==> config.mk <==
export PLATFORM = asap7
export DESIGN_NAME = ob_cn_pool_flat
export DESIGN_NICKNAME = d
export VERILOG_FILES = /design/src/rtl/ob_pkg.sv /design/src/rtl/ob_cn_pool_if.sv /design/src/rtl/ob_cn_pool_entry.sv /design/src/rtl/ob_cn_pool.sv /design/src/flat_wrapper.sv
export SDC_FILE = /design/constraint.sdc
export NUM_CORES = 1
export LEC_CHECK = 0
export BUFFER_PORTS_ARGS = -buffer_cell BUFx2_ASAP7_75t_R
export CORE_UTILIZATION = 50
export CORNER = BC
export DETAILED_ROUTE_END_ITERATION = 6
export HOLD_SLACK_MARGIN = 3.0
export PLACE_DENSITY = 0.81
export SYNTH_ARGS = -nofsm -noshare
export SYNTH_HDL_FRONTEND = slang
export SYNTH_SLANG_ARGS = --single-unit
==> constraint.sdc <==
# times in ps, capacitances in fF
create_clock -name clk -period 1160 [get_ports clk]
set_input_delay 174 -clock clk [delete_from_list [all_inputs] [get_ports clk]]
set_output_delay 174 -clock clk [all_outputs]
set_load 3 [all_outputs]
==> src/rtl/ob_pkg.sv <==
// Order-book shared types: commands, best-price table rows, conditional-entry state.
// Includes the stop-order maturity rule shared by every pool entry.
package ob_pkg;

    localparam int PRICE_W = 16;
    localparam int UID_W   = 8;
    localparam int QTY_W   = 16;

    typedef enum logic [1:0] {
        OP_NOP       = 2'd0,
        OP_BUY_STOP  = 2'd1,
        OP_SELL_STOP = 2'd2,
        OP_CNCL      = 2'd3
    } opcode_t;

    typedef struct packed {
        opcode_t            opcode;
        logic [UID_W-1:0]   uid;
        logic [PRICE_W-1:0] price;
        logic [QTY_W-1:0]   qty;
    } cmd_t;

    typedef struct packed {
        logic [PRICE_W-1:0] price;
    } table_t;

    typedef enum logic [1:0] {
        IDLE    = 2'd0,
        ARMED   = 2'd1,
        MATURED = 2'd2
    } cn_state_t;

    // Buy stops trigger when the market ask climbs to the stop price,
    // sell stops when the bid falls to it; an invalid side never triggers.
    function automatic logic cn_matures(input cmd_t cmd, input table_t bid, input logic bid_vld,
                                        input table_t ask, input logic ask_vld);
        logic hit;
        hit = 1'b0;
        case (cmd.opcode)
            OP_BUY_STOP:  hit = ask_vld && (ask.price >= cmd.price);
            OP_SELL_STOP: hit = bid_vld && (bid.price <= cmd.price);
            default:      hit = 1'b0;
        endcase
        return hit;
    endfunction

endpackage

==> src/rtl/ob_cn_pool_if.sv <==
// Command-in / matured-order-out handshake bundle of the conditional-order pool.
// Commands are fire-and-forget; matured orders use valid/accept.
interface ob_cn_pool_if;
    import ob_pkg::*;

    logic cmd_vld_r;
    cmd_t cmd_r;
    logic mtr_accept;
    logic mtr_vld_r;
    cmd_t mtr_r;

    modport slave (
        input  cmd_vld_r,
        input  cmd_r,
        input  mtr_accept,
        output mtr_vld_r,
        output mtr_r
    );

    modport master (
        output cmd_vld_r,
        output cmd_r,
        output mtr_accept,
        input  mtr_vld_r,
        input  mtr_r
    );

endinterface

==> src/rtl/ob_cn_pool_entry.sv <==
// One pool slot: IDLE -> ARMED on alloc, ARMED -> MATURED on a triggering texe, back to IDLE on issue/cancel.
// Latency 1 cycle per transition; cancel overrides both maturity and issue.
module ob_cn_pool_entry
    import ob_pkg::*;
(
    input  logic             clk,
    input  logic             rst,
    input  logic             alloc_i,
    input  cmd_t             alloc_cmd_i,
    input  logic             issue_i,
    input  logic             cncl_req_i,
    input  logic [UID_W-1:0] cncl_uid_i,
    input  logic             texe_i,
    input  table_t           bid_i,
    input  logic             bid_vld_i,
    input  table_t           ask_i,
    input  logic             ask_vld_i,
    output logic             cncl_match_o,
    output cn_state_t        state_o,
    output cmd_t             cmd_o
);

    cn_state_t state_q, state_d;
    cmd_t      cmd_q, cmd_d;

    assign cncl_match_o = cncl_req_i && (state_q != IDLE) && (cmd_q.uid == cncl_uid_i);
    assign state_o      = state_q;
    assign cmd_o        = cmd_q;

    always_comb begin
        state_d = state_q;
        cmd_d   = cmd_q;
        case (state_q)
            IDLE: begin
                if (alloc_i) begin
                    state_d = ARMED;
                    cmd_d   = alloc_cmd_i;
                end
            end
            ARMED: begin
                if (cncl_match_o) begin
                    state_d = IDLE;
                end else if (texe_i && cn_matures(cmd_q, bid_i, bid_vld_i, ask_i, ask_vld_i)) begin
                    state_d = MATURED;
                end
            end
            MATURED: begin
                if (cncl_match_o || issue_i) begin
                    state_d = IDLE;
                end
            end
            default: state_d = IDLE;
        endcase
    end

    always_ff @(posedge clk) begin
        if (rst) begin
            state_q <= IDLE;
            cmd_q   <= '0;
        end else begin
            state_q <= state_d;
            cmd_q   <= cmd_d;
        end
    end

endmodule

==> src/rtl/ob_cn_pool.sv <==
// N-entry stop-order pool: lowest-free allocation, cancel-by-uid, round-robin issue of matured orders.
// Matured order visible 2 cycles after texe at the earliest; mtr_r holds while mtr_accept is low.
module ob_cn_pool
    import ob_pkg::*;
#(
    parameter int N     = 4,
    parameter int W_CNT = $clog2(N+1)
) (
    input  logic              clk,
    input  logic              rst,
    ob_cn_pool_if.slave       bus,
    input  logic              cntrl_evt_texe_r,
    input  logic              lm_bid_table_vld_r,
    input  table_t            lm_bid_table_r,
    input  logic              lm_ask_table_vld_r,
    input  table_t            lm_ask_table_r,
    output logic              full_r,
    output logic [W_CNT-1:0]  cnt_r,
    output logic              cncl_vld_r,
    output logic              cncl_hit_r,
    output logic              ovf_r
);

    localparam int PW = $clog2(N);

    cn_state_t        st   [N];
    cmd_t             ecmd [N];
    logic [N-1:0]     idle_v, mat_v, cncl_v, alloc_v, issue_v;

    logic             is_alloc, is_cncl, free_found, ovf_d;
    logic             sel_vld, issue_fire;
    logic [PW-1:0]    sel_idx;
    logic [PW:0]      idx;
    logic [W_CNT-1:0] n_cncl;

    logic             mtr_vld_q, mtr_vld_d;
    cmd_t             mtr_q, mtr_d;
    logic [PW-1:0]    ptr_q, ptr_d;
    logic [W_CNT-1:0] cnt_q, cnt_d;
    logic             full_q, cncl_vld_q, cncl_hit_q, ovf_q;

    assign is_alloc = bus.cmd_vld_r &&
                      ((bus.cmd_r.opcode == OP_BUY_STOP) || (bus.cmd_r.opcode == OP_SELL_STOP));
    assign is_cncl  = bus.cmd_vld_r && (bus.cmd_r.opcode == OP_CNCL);

    for (genvar g = 0; g < N; g++) begin : g_entry
        ob_cn_pool_entry u_entry (
            .clk          (clk),
            .rst          (rst),
            .alloc_i      (alloc_v[g]),
            .alloc_cmd_i  (bus.cmd_r),
            .issue_i      (issue_v[g]),
            .cncl_req_i   (is_cncl),
            .cncl_uid_i   (bus.cmd_r.uid),
            .texe_i       (cntrl_evt_texe_r),
            .bid_i        (lm_bid_table_r),
            .bid_vld_i    (lm_bid_table_vld_r),
            .ask_i        (lm_ask_table_r),
            .ask_vld_i    (lm_ask_table_vld_r),
            .cncl_match_o (cncl_v[g]),
            .state_o      (st[g]),
            .cmd_o        (ecmd[g])
        );
        assign idle_v[g] = (st[g] == IDLE);
        assign mat_v[g]  = (st[g] == MATURED);
    end

    // Allocation only considers slots idle at the start of the cycle,
    // so a slot freed by issue/cancel this cycle cannot absorb an overflow.
    always_comb begin
        alloc_v    = '0;
        free_found = 1'b0;
        for (int i = 0; i < N; i++) begin
            if (!free_found && idle_v[i]) begin
                alloc_v[i] = is_alloc;
                free_found = 1'b1;
            end
        end
        ovf_d = is_alloc && !free_found;
    end

    // Round-robin search from ptr_q; slots being cancelled are skipped so the
    // issue slot falls through to the next matured order.
    always_comb begin
        sel_vld = 1'b0;
        sel_idx = '0;
        idx     = '0;
        for (int k = 0; k < N; k++) begin
            idx = {1'b0, ptr_q} + (PW+1)'(k);
            if (idx >= (PW+1)'(N)) begin
                idx = idx - (PW+1)'(N);
            end
            if (!sel_vld && mat_v[idx[PW-1:0]] && !cncl_v[idx[PW-1:0]]) begin
                sel_vld = 1'b1;
                sel_idx = idx[PW-1:0];
            end
        end
        issue_fire = sel_vld && (!mtr_vld_q || bus.mtr_accept);
        issue_v    = '0;
        if (issue_fire) begin
            issue_v[sel_idx] = 1'b1;
        end
    end

    always_comb begin
        mtr_vld_d = mtr_vld_q;
        mtr_d     = mtr_q;
        ptr_d     = ptr_q;
        if (issue_fire) begin
            mtr_vld_d = 1'b1;
            mtr_d     = ecmd[sel_idx];
            ptr_d     = (sel_idx == PW'(N-1)) ? '0 : sel_idx + 1'b1;
        end else if (bus.mtr_accept) begin
            mtr_vld_d = 1'b0;
        end
    end

    always_comb begin
        n_cncl = '0;
        for (int i = 0; i < N; i++) begin
            n_cncl = n_cncl + W_CNT'(cncl_v[i]);
        end
        cnt_d = cnt_q + W_CNT'(is_alloc && free_found) - n_cncl - W_CNT'(issue_fire);
    end

    always_ff @(posedge clk) begin
        if (rst) begin
            mtr_vld_q  <= 1'b0;
            mtr_q      <= '0;
            ptr_q      <= '0;
            cnt_q      <= '0;
            full_q     <= 1'b0;
            cncl_vld_q <= 1'b0;
            cncl_hit_q <= 1'b0;
            ovf_q      <= 1'b0;
        end else begin
            mtr_vld_q  <= mtr_vld_d;
            mtr_q      <= mtr_d;
            ptr_q      <= ptr_d;
            cnt_q      <= cnt_d;
            full_q     <= (cnt_d == W_CNT'(N));
            cncl_vld_q <= is_cncl;
            cncl_hit_q <= |cncl_v;
            ovf_q      <= ovf_d;
        end
    end

    assign bus.mtr_vld_r = mtr_vld_q;
    assign bus.mtr_r     = mtr_q;
    assign cnt_r         = cnt_q;
    assign full_r        = full_q;
    assign cncl_vld_r    = cncl_vld_q;
    assign cncl_hit_r    = cncl_hit_q;
    assign ovf_r         = ovf_q;

endmodule

==> src/flat_wrapper.sv <==
// flat-port wrapper written by rule: the top's interface ports become plain ports
module ob_cn_pool_flat import ob_pkg::*;
#(
    parameter int N     = 4,
    parameter int W_CNT = $clog2(N+1)
)
  (clk, rst, cntrl_evt_texe_r, lm_bid_table_vld_r, lm_bid_table_r, lm_ask_table_vld_r, lm_ask_table_r, full_r, cnt_r, cncl_vld_r, cncl_hit_r, ovf_r, bus_cmd_vld_r, bus_cmd_r, bus_mtr_accept, bus_mtr_vld_r, bus_mtr_r);
  ob_cn_pool_if bus_i ();
  input  logic clk;
  input  logic rst;
  input  logic cntrl_evt_texe_r;
  input  logic lm_bid_table_vld_r;
  input  table_t lm_bid_table_r;
  input  logic lm_ask_table_vld_r;
  input  table_t lm_ask_table_r;
  output logic full_r;
  output logic [W_CNT-1:0] cnt_r;
  output logic cncl_vld_r;
  output logic cncl_hit_r;
  output logic ovf_r;
  input wire logic [$bits(bus_i.cmd_vld_r)-1:0] bus_cmd_vld_r;
  input wire logic [$bits(bus_i.cmd_r)-1:0] bus_cmd_r;
  input wire logic [$bits(bus_i.mtr_accept)-1:0] bus_mtr_accept;
  output wire logic [$bits(bus_i.mtr_vld_r)-1:0] bus_mtr_vld_r;
  output wire logic [$bits(bus_i.mtr_r)-1:0] bus_mtr_r;
  assign bus_i.cmd_vld_r = bus_cmd_vld_r;
  assign bus_i.cmd_r = bus_cmd_r;
  assign bus_i.mtr_accept = bus_mtr_accept;
  assign bus_mtr_vld_r = bus_i.mtr_vld_r;
  assign bus_mtr_r = bus_i.mtr_r;
  ob_cn_pool #(.N(N), .W_CNT(W_CNT)) u_core (.clk(clk), .rst(rst), .bus(bus_i), .cntrl_evt_texe_r(cntrl_evt_texe_r), .lm_bid_table_vld_r(lm_bid_table_vld_r), .lm_bid_table_r(lm_bid_table_r), .lm_ask_table_vld_r(lm_ask_table_vld_r), .lm_ask_table_r(lm_ask_table_r), .full_r(full_r), .cnt_r(cnt_r), .cncl_vld_r(cncl_vld_r), .cncl_hit_r(cncl_hit_r), .ovf_r(ovf_r));
endmodule
==> metrics.txt, run 1 <==
# TYPE chip_impl_metric gauge
chip_impl_metric{name="synth_area",unit="um2"} 202
chip_impl_metric{name="m4_length",unit="um"} 562
chip_impl_info{name="root_buffer",value="BUFx4"} 1
chip_impl_metric{name="ys_types",unit=""} 46
chip_impl_metric{name="initial_core_utilization",unit=""} 0.504
chip_impl_metric{name="tritoncts.num_buffers",unit=""} 28
chip_impl_metric{name="cp_max_fo",unit=""} 31
chip_impl_metric{name="avgSynthCellArea",unit="um2"} 0.131
chip_impl_metric{name="cells_after_synthesis",unit=""} 1535
chip_impl_metric{name="post-cts-setup-buffers",unit=""} 0
chip_impl_metric{name="syn_nets",unit=""} 1620
chip_impl_info{name="slowest_stage",value="NAND2x1"} 1
chip_impl_info{name="rsz0062_at_grt",value="false"} 1
chip_impl_metric{name="clock-skew-final",unit="ps"} 9.10
chip_impl_metric{name="timing.final.hold_violations",unit=""} 0
chip_impl_metric{name="post-route-worst-setup-slack",unit="ps"} 658
chip_impl_metric{name="timing_max_transition_violations_final",unit=""} 0
chip_impl_metric{name="global_route.usage.m3",unit=""} 0.222
chip_impl_info{name="cts_tree",value="built"} 1
chip_impl_metric{name="m2_usage",unit=""} 0.273
chip_impl_info{name="critical-path-top-cell-by-count",value="BUFx3"} 1
chip_impl_metric{name="h_tree_lvls",unit=""} 1
chip_impl_metric{name="dpl_cell_area",unit="um2"} 204
chip_impl_metric{name="cellPowerDensity",unit="mW/mm2"} 4730
chip_impl_info{name="setup.worst_path.start",value="bus_cmd_r[38]"} 1
chip_impl_metric{name="number_of_antenna_violating_nets_in_the_routed_design",unit=""} 0
chip_impl_metric{name="clockBufferDepth",unit=""} 3
chip_impl_metric{name="chipWidth",unit="um"} 22.1
chip_impl_info{name="synth_flop_cell",value="DFFHQNx1"} 1
chip_impl_metric{name="place.detailed.hpwl",unit="mm"} 3.14
chip_impl_metric{name="grt_first_pass_wirelength",unit="mm"} 7.13
chip_impl_metric{name="wl_per_cell",unit="um"} 2.75
chip_impl_info{name="yosys.area.top_type",value="DFFHQNx1"} 1
chip_impl_info{name="regToRegStartpoint",value="u_core.g_entry[1].u_entry.cmd_o[38]"} 1
chip_impl_metric{name="design.die.area",unit="um2"} 487
chip_impl_metric{name="initialDrtViolationCount",unit=""} 408
chip_impl_metric{name="m3WireLength",unit="mm"} 2.24
chip_impl_metric{name="groute.layer.m4.usage",unit=""} 0.0265
chip_impl_info{name="synth.most_common_cell",value="OA211x2"} 1
chip_impl_info{name="ys_top_cells_by_count",value="OA211x2 (235), DFFHQNx1 (228), NAND2x1 (205)"} 1
chip_impl_info{name="timing.rr.end",value="u_core.bus.mtr_r[7]"} 1
chip_impl_metric{name="setup_viol_count_final",unit=""} 0
chip_impl_metric{name="vias_per_cell",unit=""} 8.65
chip_impl_metric{name="cts.repair.resized",unit=""} 0
chip_impl_metric{name="ir_worst_vdd",unit="uV"} 1830
chip_impl_metric{name="net_count_reported_at_finish",unit=""} 1640
chip_impl_metric{name="ctsHoldBuffers",unit=""} 0
chip_impl_metric{name="drc",unit=""} 0
chip_impl_metric{name="finish.instance_area",unit="um2"} 211
chip_impl_info{name="worstPathCellList",value="BUFx2 -> XNOR2x2 -> OR4x1 -> OR3x2 -> INVx4 -> OR3x1 -> AND4x1 -> AOI21x1 -> BUFx3 -> NAND2x1 -> BUFx3 -> AOI211x1 -> OA21x2"} 1
chip_impl_metric{name="timing.critical_path.buf_inv",unit=""} 4
chip_impl_metric{name="m2Wirelength",unit="mm"} 1.76
chip_impl_metric{name="timing_worst_slew_pin_value",unit="ps"} 220
chip_impl_metric{name="yosysWarnings",unit=""} 1
chip_impl_metric{name="io_buffers",unit=""} 130
chip_impl_metric{name="timing.setup.tns",unit="ps"} 0
chip_impl_metric{name="critPathArrivalTime",unit="ps"} 575
chip_impl_metric{name="final.period_utilization",unit=""} 0.433
chip_impl_metric{name="power_leakage",unit="nW"} 141
chip_impl_metric{name="cpPeakStageDelay",unit="ps"} 92
chip_impl_metric{name="dpl_worst_slack",unit="ps"} 576
chip_impl_metric{name="total_routing_usage_reported_by_global_routing",unit=""} 0.113
chip_impl_metric{name="tritoncts_num_sinks",unit=""} 228
chip_impl_metric{name="grt.overflow.total",unit=""} 0
chip_impl_metric{name="first_global_vias",unit=""} 13100
chip_impl_metric{name="layout-drive-gt1-share",unit=""} 0.463
chip_impl_info{name="grt-busiest-layer",value="M2"} 1
chip_impl_metric{name="drt-pass1-iter-count",unit=""} 4
chip_impl_metric{name="layout_min_cycle_time",unit="ps"} 502
chip_impl_metric{name="r2r.worst_path.cells",unit=""} 11
chip_impl_info{name="hp-class",value="flip-flop to flip-flop"} 1
chip_impl_metric{name="clock.fmax",unit="MHz"} 1990
chip_impl_metric{name="path_depth",unit=""} 13
chip_impl_metric{name="reg2reg_setup_slack",unit="ps"} 729
chip_impl_metric{name="wl",unit="mm"} 4.73
chip_impl_info{name="launching_element_type_of_the_critical_path",value="primary input"} 1
chip_impl_metric{name="chipHeight",unit="um"} 22.1
chip_impl_info{name="synth.top_cells.by_area",value="DFFHQNx1 (33%), OA211x2 (14%), NAND2x1 (8.9%)"} 1
chip_impl_metric{name="ioPinCount",unit=""} 131
chip_impl_metric{name="antennaDiodeCount",unit=""} 0
chip_impl_metric{name="grt_max_degree",unit=""} 118
chip_impl_info{name="critical-path-top-delay-family",value="simple AND/OR/NAND/NOR gates"} 1
chip_impl_metric{name="core_region_area",unit="um2"} 400
chip_impl_metric{name="cp.required",unit="ps"} 1233
chip_impl_metric{name="finalWeightedCongestion",unit=""} 0.600
chip_impl_metric{name="cap_violations",unit=""} 0
chip_impl_metric{name="synth_top_area_share",unit=""} 0.330
chip_impl_metric{name="ys_seq_area_frac",unit=""} 0.330
chip_impl_info{name="critical_path.endpoint",value="u_core.bus.mtr_r[7]"} 1
chip_impl_info{name="worst_setup_path_end_kind",value="flip-flop"} 1
chip_impl_metric{name="clk-insertion-delay-late",unit="ps"} 80
chip_impl_metric{name="area_added_between_synthesis_and_finish",unit="%"} 4.86
chip_impl_metric{name="async_reset_ff_frac",unit=""} 0
chip_impl_info{name="outcome",value="completed"} 1
chip_impl_metric{name="core.rowCount",unit=""} 74
chip_impl_metric{name="vias",unit=""} 14900
chip_impl_info{name="path_class",value="primary input to flip-flop"} 1
chip_impl_metric{name="synth-seq-cells",unit=""} 228
chip_impl_metric{name="slew-limit-headroom",unit=""} 0.314
chip_impl_metric{name="clkSlewWorstSetupHoldPaths",unit="ps"} 12
kinds of logic (layout without fill, tap and decap cells):
kind of cell | Yosys count | after routing | share of synthesized area
simple gates | 478 | 478 | 0.220
flops | 228 | 228 | 0.330
compound gates | 471 | 471 | 0.276
fa+ha+maj | 30 | 30 | 0.0210
xor+xnor | 90 | 90 | 0.0719
buf+inv | 238 | 277 | 0.0817
per-layer routing:
layer | vias up | share of wire
M7 | - | 0
M6 | 0 | 0
M5 | 0 | 0.036
M4 | 123 | 0.12
M3 | 1044 | 0.47
M2 | 8186 | 0.37
M1 | 5543 | -
worst reg2reg max path, delay by kind of cell, from the launching register on:
family / cells / stage delay (ps)
flops: 1 / 53
simple gates: 5 / 207
xor+xnor: 1 / 30
buf+inv: 2 / 81
compound gates: 3 / 57
state kept, by name, indices dropped and copies added (netlist names):
signal	flops
u_core.cncl_hit_r	1
u_core.full_r	1
u_core.g_entry.u_entry.cmd_o	168
u_core.ovf_r	1
u_core.bus.mtr_vld_r	1
u_core.cnt_r	3
u_core.cncl_vld_r	1
u_core.ptr_q	2
u_core.g_entry.u_entry.state_o	8
u_core.bus.mtr_r	42
how the worst min path moves through the flow:
stage | from | to | slack, ps | depth (start not counted)
floorplan | u_core.bus.mtr_vld_r | u_core.bus.mtr_vld_r | 47 | 2
global placement | u_core.bus.mtr_vld_r | u_core.bus.mtr_vld_r | 49 | 2
detailed placement | u_core.bus.mtr_vld_r | u_core.bus.mtr_vld_r | 49 | 2
CTS | u_core.bus.mtr_vld_r | u_core.bus.mtr_vld_r | 49 | 2
global route | u_core.bus.mtr_vld_r | u_core.bus.mtr_vld_r | 50 | 2
finish | u_core.bus.mtr_vld_r | u_core.bus.mtr_vld_r | 50 | 2
report_power, final:
group          leakage [nW]  total (mW)  internal [mW]  switching [mW]
Sequential             37.4       0.382          0.348          0.0341
Clock                  6.02       0.264          0.151           0.113
Combinational          97.3       0.355          0.174           0.180
layout by cell type, fill, tap and decap left out, types with 9 or more instances in the layout:
cell,count
AND3x1,26
XNOR2x2,23
BUFx2,139
AOI22x1,9
AOI211x1,19
INVx1,84
AO22x1,24
AO21x1,65
NOR2x2,9
OA21x2,60
AO221x1,16
AND2x2,75
NAND2x1,202
BUFx3,11
AND4x1,11
XOR2x2,63
BUFx8,25
OR4x1,94
DFFHQNx1,228
NOR2x1,26
OA22x2,16
OR2x2,11
OR3x1,9
MAJx2,26
OA211x2,235
cell type report:
class	count	area [um2]
clock buffers	47	6.97
flip-flops and latches	228	66.5
inverters	87	3.92
well taps	148	4.32
repair buffers	141	10.4
multi-input cells	1069	119
fillers	1987	189
clock inverters	2	0.423
through the flow:
stage               hold WS [ps]  total power [mW]  instances  utilization
floorplan                   47.2             0.717       1535            -
global placement            48.5             0.737       1673        0.510
detailed placement          48.7             0.739       1673        0.510
CTS                         49.4             0.996       1722        0.528
global route                50.4              1.03       1722        0.528
finish                      49.7              1.00       1722        0.528
(Power assumes the default switching activity.)
==> run 2, diff against run 1 <==
==> constraint.sdc (replaced) <==
# times in ps, capacitances in fF
create_clock -name clk -period 485 [get_ports clk]
set_input_delay 72.75 -clock clk [delete_from_list [all_inputs] [get_ports clk]]
set_output_delay 72.75 -clock clk [all_outputs]
set_load 3 [all_outputs]
==> run 2 against run 1 <==
Count of clock-buffer cells in the layout is 2 lower. The flow now finishes with violations (slew limit). Worst hold slack lost 31 ps. Final area grew 0.46%. Sequential share of layout area down 0.14 points. Sequential power grew 140%. Global-route usage up 0.16 points.
==> metrics.txt, run 2 (synthesized netlist as in run 1, its figures left out) <==
# TYPE chip_impl_metric gauge
chip_impl_metric{name="h_tree_lvls",unit=""} 1
chip_impl_metric{name="setup_viol_count_final",unit=""} 0
chip_impl_metric{name="m2Wirelength",unit="mm"} 1.69
chip_impl_info{name="path_class",value="flip-flop to flip-flop"} 1
chip_impl_metric{name="tritoncts_num_sinks",unit=""} 228
chip_impl_metric{name="layout-drive-gt1-share",unit=""} 0.465
chip_impl_info{name="rsz0062_at_grt",value="false"} 1
chip_impl_info{name="failed_checks",value="slew limit"} 1
chip_impl_metric{name="io_buffers",unit=""} 130
chip_impl_metric{name="vias_per_cell",unit=""} 8.74
chip_impl_metric{name="multi_input_gate_area_in_the_final_layout",unit="um2"} 119
chip_impl_info{name="outcome",value="complete, but fails checks"} 1
chip_impl_metric{name="clkSlewWorstSetupHoldPaths",unit="ps"} 13
chip_impl_metric{name="timing_worst_slew_pin_value",unit="ps"} 333
chip_impl_metric{name="clock.fmax",unit="MHz"} 2520
chip_impl_metric{name="cp_max_fo",unit=""} 5
chip_impl_metric{name="layout_min_cycle_time",unit="ps"} 397
chip_impl_metric{name="grt_max_degree",unit=""} 119
chip_impl_metric{name="critPathArrivalTime",unit="ps"} 462
chip_impl_metric{name="m4_length",unit="um"} 602
chip_impl_metric{name="antennaDiodeCount",unit=""} 0
chip_impl_metric{name="grt_first_pass_wirelength",unit="mm"} 7.22
chip_impl_metric{name="wl_per_cell",unit="um"} 2.75
chip_impl_metric{name="cellPowerDensity",unit="mW/mm2"} 11300
chip_impl_metric{name="ioPinCount",unit=""} 131
chip_impl_metric{name="total_routing_usage_reported_by_global_routing",unit=""} 0.114
chip_impl_metric{name="ctsHoldBuffers",unit=""} 0
chip_impl_metric{name="timing.hold.worst_path_depth",unit=""} 3
chip_impl_info{name="hp-class",value="primary input to flip-flop"} 1
chip_impl_metric{name="vias",unit=""} 15100
chip_impl_metric{name="slew-limit-headroom",unit=""} -0.0395
chip_impl_metric{name="r2r.worst_path.cells",unit=""} 15
chip_impl_metric{name="total_power",unit="mW"} 2.41
chip_impl_metric{name="drt-pass1-iter-count",unit=""} 4
chip_impl_metric{name="place.detailed.hpwl",unit="mm"} 3.11
chip_impl_metric{name="finalWeightedCongestion",unit=""} 0.598
chip_impl_metric{name="cp.required",unit="ps"} 550
chip_impl_metric{name="cap_violations",unit=""} 0
chip_impl_info{name="launching_element_type_of_the_critical_path",value="flip-flop"} 1
chip_impl_metric{name="post-cts-setup-buffers",unit=""} 0
chip_impl_metric{name="design.die.area",unit="um2"} 487
chip_impl_metric{name="power_leakage",unit="nW"} 143
chip_impl_metric{name="sequential_area",unit="um2"} 66.5
chip_impl_metric{name="m3WireLength",unit="mm"} 2.28
chip_impl_metric{name="timing.final.hold_violations",unit=""} 0
chip_impl_metric{name="clockBufferDepth",unit=""} 3
chip_impl_metric{name="ir_worst_vdd",unit="uV"} 4890
chip_impl_metric{name="fillCellCount",unit=""} 2001
chip_impl_info{name="final_cell_mix",value="OA211x2 (235), DFFHQNx1 (228), NAND2x1 (202)"} 1
chip_impl_info{name="root_buffer",value="BUFx4"} 1
chip_impl_metric{name="clock-skew-final",unit="ps"} 7.02
chip_impl_metric{name="wl",unit="mm"} 4.76
chip_impl_metric{name="area_added_between_synthesis_and_finish",unit="%"} 5.34
chip_impl_info{name="slowest_stage",value="DFFHQNx1"} 1
chip_impl_metric{name="timing_max_transition_violations_final",unit=""} 30
chip_impl_metric{name="core_region_area",unit="um2"} 400
chip_impl_info{name="worstPathCellList",value="XNOR2x2 -> OR4x1 -> OR4x2 -> NAND2x1 -> AND4x1 -> AOI21x1 -> INVx4 -> FAx1 -> INVx1 -> NAND2x1 -> FAx1 -> XOR2x2 -> XNOR2x2 -> AND2x2 -> AND3x1"} 1
chip_impl_metric{name="dpl_worst_slack",unit="ps"} 35.3
chip_impl_metric{name="net_count_reported_at_finish",unit=""} 1646
chip_impl_metric{name="flip_flop_count_of_the_largest_register_after_layout",unit=""} 168
chip_impl_metric{name="clk-insertion-delay-late",unit="ps"} 77
chip_impl_metric{name="tritoncts.num_buffers",unit=""} 27
chip_impl_metric{name="cpPeakStageDelay",unit="ps"} 53
chip_impl_metric{name="path_depth",unit=""} 15
chip_impl_metric{name="cts.repair.resized",unit=""} 0
chip_impl_metric{name="initial_core_utilization",unit=""} 0.504
chip_impl_info{name="worst_setup_path_end_kind",value="flip-flop"} 1
chip_impl_metric{name="core.rowCount",unit=""} 74
chip_impl_metric{name="timing.setup.tns",unit="ps"} 0
chip_impl_metric{name="drc",unit=""} 0
chip_impl_metric{name="chipWidth",unit="um"} 22.1
chip_impl_metric{name="post-route-worst-setup-slack",unit="ps"} 88.2
chip_impl_info{name="cts_tree",value="built"} 1
chip_impl_metric{name="timing.critical_path.buf_inv",unit=""} 2
chip_impl_metric{name="dpl_cell_area",unit="um2"} 205
chip_impl_metric{name="initialDrtViolationCount",unit=""} 370
chip_impl_metric{name="chipHeight",unit="um"} 22.1
chip_impl_metric{name="grt.overflow.total",unit=""} 0
chip_impl_metric{name="final.period_utilization",unit=""} 0.818
chip_impl_metric{name="first_global_vias",unit=""} 13400
chip_impl_info{name="critical-path-top-delay-family",value="simple AND/OR/NAND/NOR gates"} 1
chip_impl_metric{name="number_of_antenna_violating_nets_in_the_routed_design",unit=""} 0
chip_impl_metric{name="finish.instance_area",unit="um2"} 212
chip_impl_info{name="commonest_non_fill_non_tap_cell_in_the_layout",value="OA211x2"} 1
[run 2: cell count changes in the layout (fill, tap and decap cells not counted), sizes merged]
cell / before / now
INV: 88 / 91
BUF: 188 / 193
CKINVDC: 1 / 0
[run 2: worst paths after layout]
check	startpoint	end	slack (ps)
setup / recovery	u_core.g_entry[1].u_entry.cmd_o[38]	u_core.full_r	88
hold / removal	bus_mtr_accept	u_core.bus.mtr_vld_r	18
setup reg to reg	u_core.g_entry[1].u_entry.cmd_o[38]	u_core.full_r	88
hold reg to reg	u_core.bus.mtr_vld_r	u_core.bus.mtr_vld_r	50
[run 2: worst reg2reg max path, stage by stage, from the launching register on]
cell      delay (ps)
DFFHQNx1          53
XNOR2x2           30
OR4x1             25
OR4x2             37
NAND2x1           18
AND4x1            29
AOI21x1           15
INVx4             10
FAx1              44
INVx1             14
NAND2x1           11
FAx1              19
XOR2x2            29
XNOR2x2           20
AND2x2            15
AND3x1            18
[run 2: area by class of cell]
cell class / instances / area share
inverter: 87 / 0.0185
clock inverter: 4 / 0.00137
timing repair buffer: 148 / 0.0540
multi-input combinational: 1069 / 0.560
sequential: 228 / 0.313
clock buffer: 45 / 0.0332
tap: 148 / 0.0203
[run 2: metal layers]
layer,part of all wire,vias to the layer above,track usage
M7,0,-,0
M1,-,5558,-
M4,0.13,128,0.0322
M2,0.35,8255,0.266
M5,0.039,2,0.0287
M3,0.48,1170,0.231
M6,0,0,0
[run 2: metrics by stage]
stage / utilization / cells / hold WS, ps
after floorplan: - / 1535 / 47.2
after global placement: 0.512 / 1680 / 48.8
after detailed placement: 0.512 / 1680 / 48.5
after CTS: 0.530 / 1729 / 14.9
after global routing: 0.530 / 1729 / 13.0
final: 0.530 / 1729 / 18.4
[run 2: power breakdown]
group | internal [mW] | switching [mW] | leakage (nW)
logic | 0.416 | 0.438 | 98.9
clock network | 0.371 | 0.272 | 6.23
registers | 0.833 | 0.0791 | 37.4
==> run 3, diff against run 2 <==
==> constraint.sdc (replaced) <==
# times in ps, capacitances in fF
create_clock -name clk -period 390 [get_ports clk]
set_input_delay 58.5 -clock clk [delete_from_list [all_inputs] [get_ports clk]]
set_output_delay 58.5 -clock clk [all_outputs]
set_load 3 [all_outputs]
==> run 3 against run 2 <==
The flow finishes with violations (setup timing). Non-clock buffer count is 66 higher. Critical path type unchanged. Global-route usage hardly changed. Combinational power rose by 30%. Count of clock-buffer cells in the layout increased by 2. Routed wire length up 0.86%.
==> metrics.txt, run 3 (synthesized netlist as in run 1, its figures left out) <==
# TYPE chip_impl_metric gauge
chip_impl_metric{name="cellPowerDensity",unit="mW/mm2"} 14100
chip_impl_metric{name="antennaDiodeCount",unit=""} 0
chip_impl_metric{name="cpPeakStageDelay",unit="ps"} 45
chip_impl_info{name="root_buffer",value="BUFx4"} 1
chip_impl_metric{name="clock-skew-final",unit="ps"} 8.05
chip_impl_metric{name="timing_worst_slew_pin_value",unit="ps"} 145
chip_impl_metric{name="first_global_vias",unit=""} 13500
chip_impl_metric{name="finish.instance_area",unit="um2"} 219
chip_impl_metric{name="sequential_area",unit="um2"} 66.5
chip_impl_metric{name="dpl_cell_area",unit="um2"} 209
chip_impl_metric{name="initial_core_utilization",unit=""} 0.504
chip_impl_metric{name="drt-pass1-iter-count",unit=""} 4
chip_impl_metric{name="total_routing_usage_reported_by_global_routing",unit=""} 0.115
chip_impl_metric{name="slew-limit-headroom",unit=""} 0.548
chip_impl_metric{name="clock.fmax",unit="MHz"} 2560
chip_impl_metric{name="initialDrtViolationCount",unit=""} 476
chip_impl_metric{name="io_buffers",unit=""} 130
chip_impl_metric{name="multi_input_gate_area_in_the_final_layout",unit="um2"} 119
chip_impl_metric{name="h_tree_lvls",unit=""} 1
chip_impl_metric{name="timing_max_transition_violations_final",unit=""} 0
chip_impl_metric{name="finalWeightedCongestion",unit=""} 0.591
chip_impl_metric{name="setup_viol_count_final",unit=""} 2
chip_impl_info{name="cts_tree",value="built"} 1
chip_impl_info{name="launching_element_type_of_the_critical_path",value="flip-flop"} 1
chip_impl_info{name="worstPathCellList",value="XNOR2x2 -> OR4x1 -> OR3x2 -> INVx4 -> OR3x1 -> AND4x1 -> AOI21x1 -> INVx4 -> BUFx4 -> BUFx4f -> OR4x1 -> NAND2x1 -> AO21x1 -> OA21x2"} 1
chip_impl_metric{name="ioPinCount",unit=""} 131
chip_impl_metric{name="wl_per_cell",unit="um"} 2.67
chip_impl_metric{name="post-route-worst-setup-slack",unit="ps"} -0.768
chip_impl_metric{name="wl",unit="mm"} 4.80
chip_impl_metric{name="area_added_between_synthesis_and_finish",unit="%"} 8.66
chip_impl_metric{name="net_count_reported_at_finish",unit=""} 1712
chip_impl_metric{name="power_leakage",unit="nW"} 151
chip_impl_metric{name="path_depth",unit=""} 14
chip_impl_metric{name="fillCellCount",unit=""} 1989
chip_impl_metric{name="timing.critical_path.buf_inv",unit=""} 4
chip_impl_metric{name="timing.hold.worst_path_depth",unit=""} 2
chip_impl_metric{name="cp_max_fo",unit=""} 58
chip_impl_metric{name="timing.final.hold_violations",unit=""} 0
chip_impl_metric{name="design.die.area",unit="um2"} 487
chip_impl_metric{name="chipWidth",unit="um"} 22.1
chip_impl_metric{name="vias_per_cell",unit=""} 8.63
chip_impl_metric{name="flip_flop_count_of_the_largest_register_after_layout",unit=""} 168
chip_impl_info{name="worst_setup_path_end_kind",value="flip-flop"} 1
chip_impl_info{name="slowest_stage",value="DFFHQNx1"} 1
chip_impl_metric{name="number_of_antenna_violating_nets_in_the_routed_design",unit=""} 0
chip_impl_metric{name="r2r.worst_path.cells",unit=""} 14
chip_impl_info{name="commonest_non_fill_non_tap_cell_in_the_layout",value="OA211x2"} 1
chip_impl_metric{name="grt_max_degree",unit=""} 89
chip_impl_metric{name="core.rowCount",unit=""} 74
chip_impl_info{name="outcome",value="complete, but fails checks"} 1
chip_impl_metric{name="drc",unit=""} 0
chip_impl_metric{name="cap_violations",unit=""} 0
chip_impl_metric{name="core_region_area",unit="um2"} 400
chip_impl_info{name="final_cell_mix",value="OA211x2 (235), DFFHQNx1 (228), NAND2x1 (201)"} 1
chip_impl_metric{name="critPathArrivalTime",unit="ps"} 460
chip_impl_metric{name="clkSlewWorstSetupHoldPaths",unit="ps"} 13
chip_impl_metric{name="layout_min_cycle_time",unit="ps"} 391
chip_impl_info{name="hp-class",value="primary input to flip-flop"} 1
chip_impl_metric{name="tritoncts.num_buffers",unit=""} 27
chip_impl_metric{name="chipHeight",unit="um"} 22.1
chip_impl_metric{name="clockBufferDepth",unit=""} 3
chip_impl_metric{name="place.detailed.hpwl",unit="mm"} 3.30
chip_impl_metric{name="reg2reg_setup_slack",unit="ps"} -0.8
chip_impl_info{name="failed_checks",value="setup timing"} 1
chip_impl_metric{name="layout-drive-gt1-share",unit=""} 0.487
chip_impl_metric{name="cp.required",unit="ps"} 459
chip_impl_metric{name="grt_first_pass_wirelength",unit="mm"} 7.29
chip_impl_info{name="path_class",value="flip-flop to flip-flop"} 1
chip_impl_metric{name="tritoncts_num_sinks",unit=""} 228
chip_impl_metric{name="clk-insertion-delay-late",unit="ps"} 78
chip_impl_metric{name="ir_worst_vdd",unit="uV"} 4610
chip_impl_metric{name="grt.overflow.total",unit=""} 0
chip_impl_info{name="critical-path-top-delay-family",value="simple AND/OR/NAND/NOR gates"} 1
chip_impl_metric{name="timing.setup.tns",unit="ps"} -0.932
chip_impl_metric{name="finish.utilization",unit=""} 0.547
chip_impl_metric{name="final.period_utilization",unit=""} 1.00
chip_impl_metric{name="vias",unit=""} 15500
==> run 3: report_power, final <==
group / switching, mW / internal (mW)
logic: 0.558 / 0.554
clock network: 0.340 / 0.513
registers: 0.0990 / 1.04
==> run 3: worst register-to-register path: stages (launching register included) <==
cell	delay, ps
DFFHQNx1	45
XNOR2x2	28
OR4x1	28
OR3x2	30
INVx4	7
OR3x1	14
AND4x1	27
AOI21x1	15
INVx4	9
BUFx4	40
BUFx4f	47
OR4x1	54
NAND2x1	7
AO21x1	15
OA21x2	17
==> run 3: timing repair <==
| item | 4_1_cts | 5_1_grt |
|---|---|---|
| gates resized for setup | 0 | 3 |
| hold buffers | 2 | 17 |
| endpoints found under the hold margin | 3 | 42 |
| endpoints found under the setup margin | 0 | 21 |
| setup buffers | 0 | 3 |
==> run 3: layout make-up <==
| type | count | area share |
|---|---|---|
| flip-flops and latches | 228 | 0.304 |
| clock inverters | 2 | 0.000666 |
| inverters | 87 | 0.0179 |
| clock buffers | 47 | 0.0354 |
| well taps | 148 | 0.0197 |
| multi-input cells | 1069 | 0.543 |
| repair buffers | 214 | 0.0800 |
==> run 3: final timing paths <==
check                                            from                                  end
setup / recovery  u_core.g_entry[2].u_entry.cmd_o[33]                 u_core.bus.mtr_r[13]
hold / removal                          bus_cmd_r[25]  u_core.g_entry[1].u_entry.cmd_o[25]
setup reg to reg  u_core.g_entry[2].u_entry.cmd_o[33]                 u_core.bus.mtr_r[13]
hold reg to reg                  u_core.bus.mtr_vld_r                 u_core.bus.mtr_vld_r
==> run 3: per-stage QoR <==
step / cells / power, mW / hold slack, ps / setup WS, ps
after floorplan: 1535 / 2.15 / 47.2 / -65.5
after global placement: 1724 / 2.23 / 48.1 / -23.8
after detailed placement: 1724 / 2.24 / 48.5 / -30.1
after CTS: 1775 / 3.07 / 3.05 / 6.10
after global routing: 1795 / 3.17 / 3.00 / -0.124
final: 1795 / 3.10 / 5.54 / -0.768
==> run 3: per-layer routing <==
metal	wire length, um	track usage
M7	0	0
M6	0	0
M5	155	0.0270
M4	693	0.0341
M3	2240	0.222
M2	1710	0.278
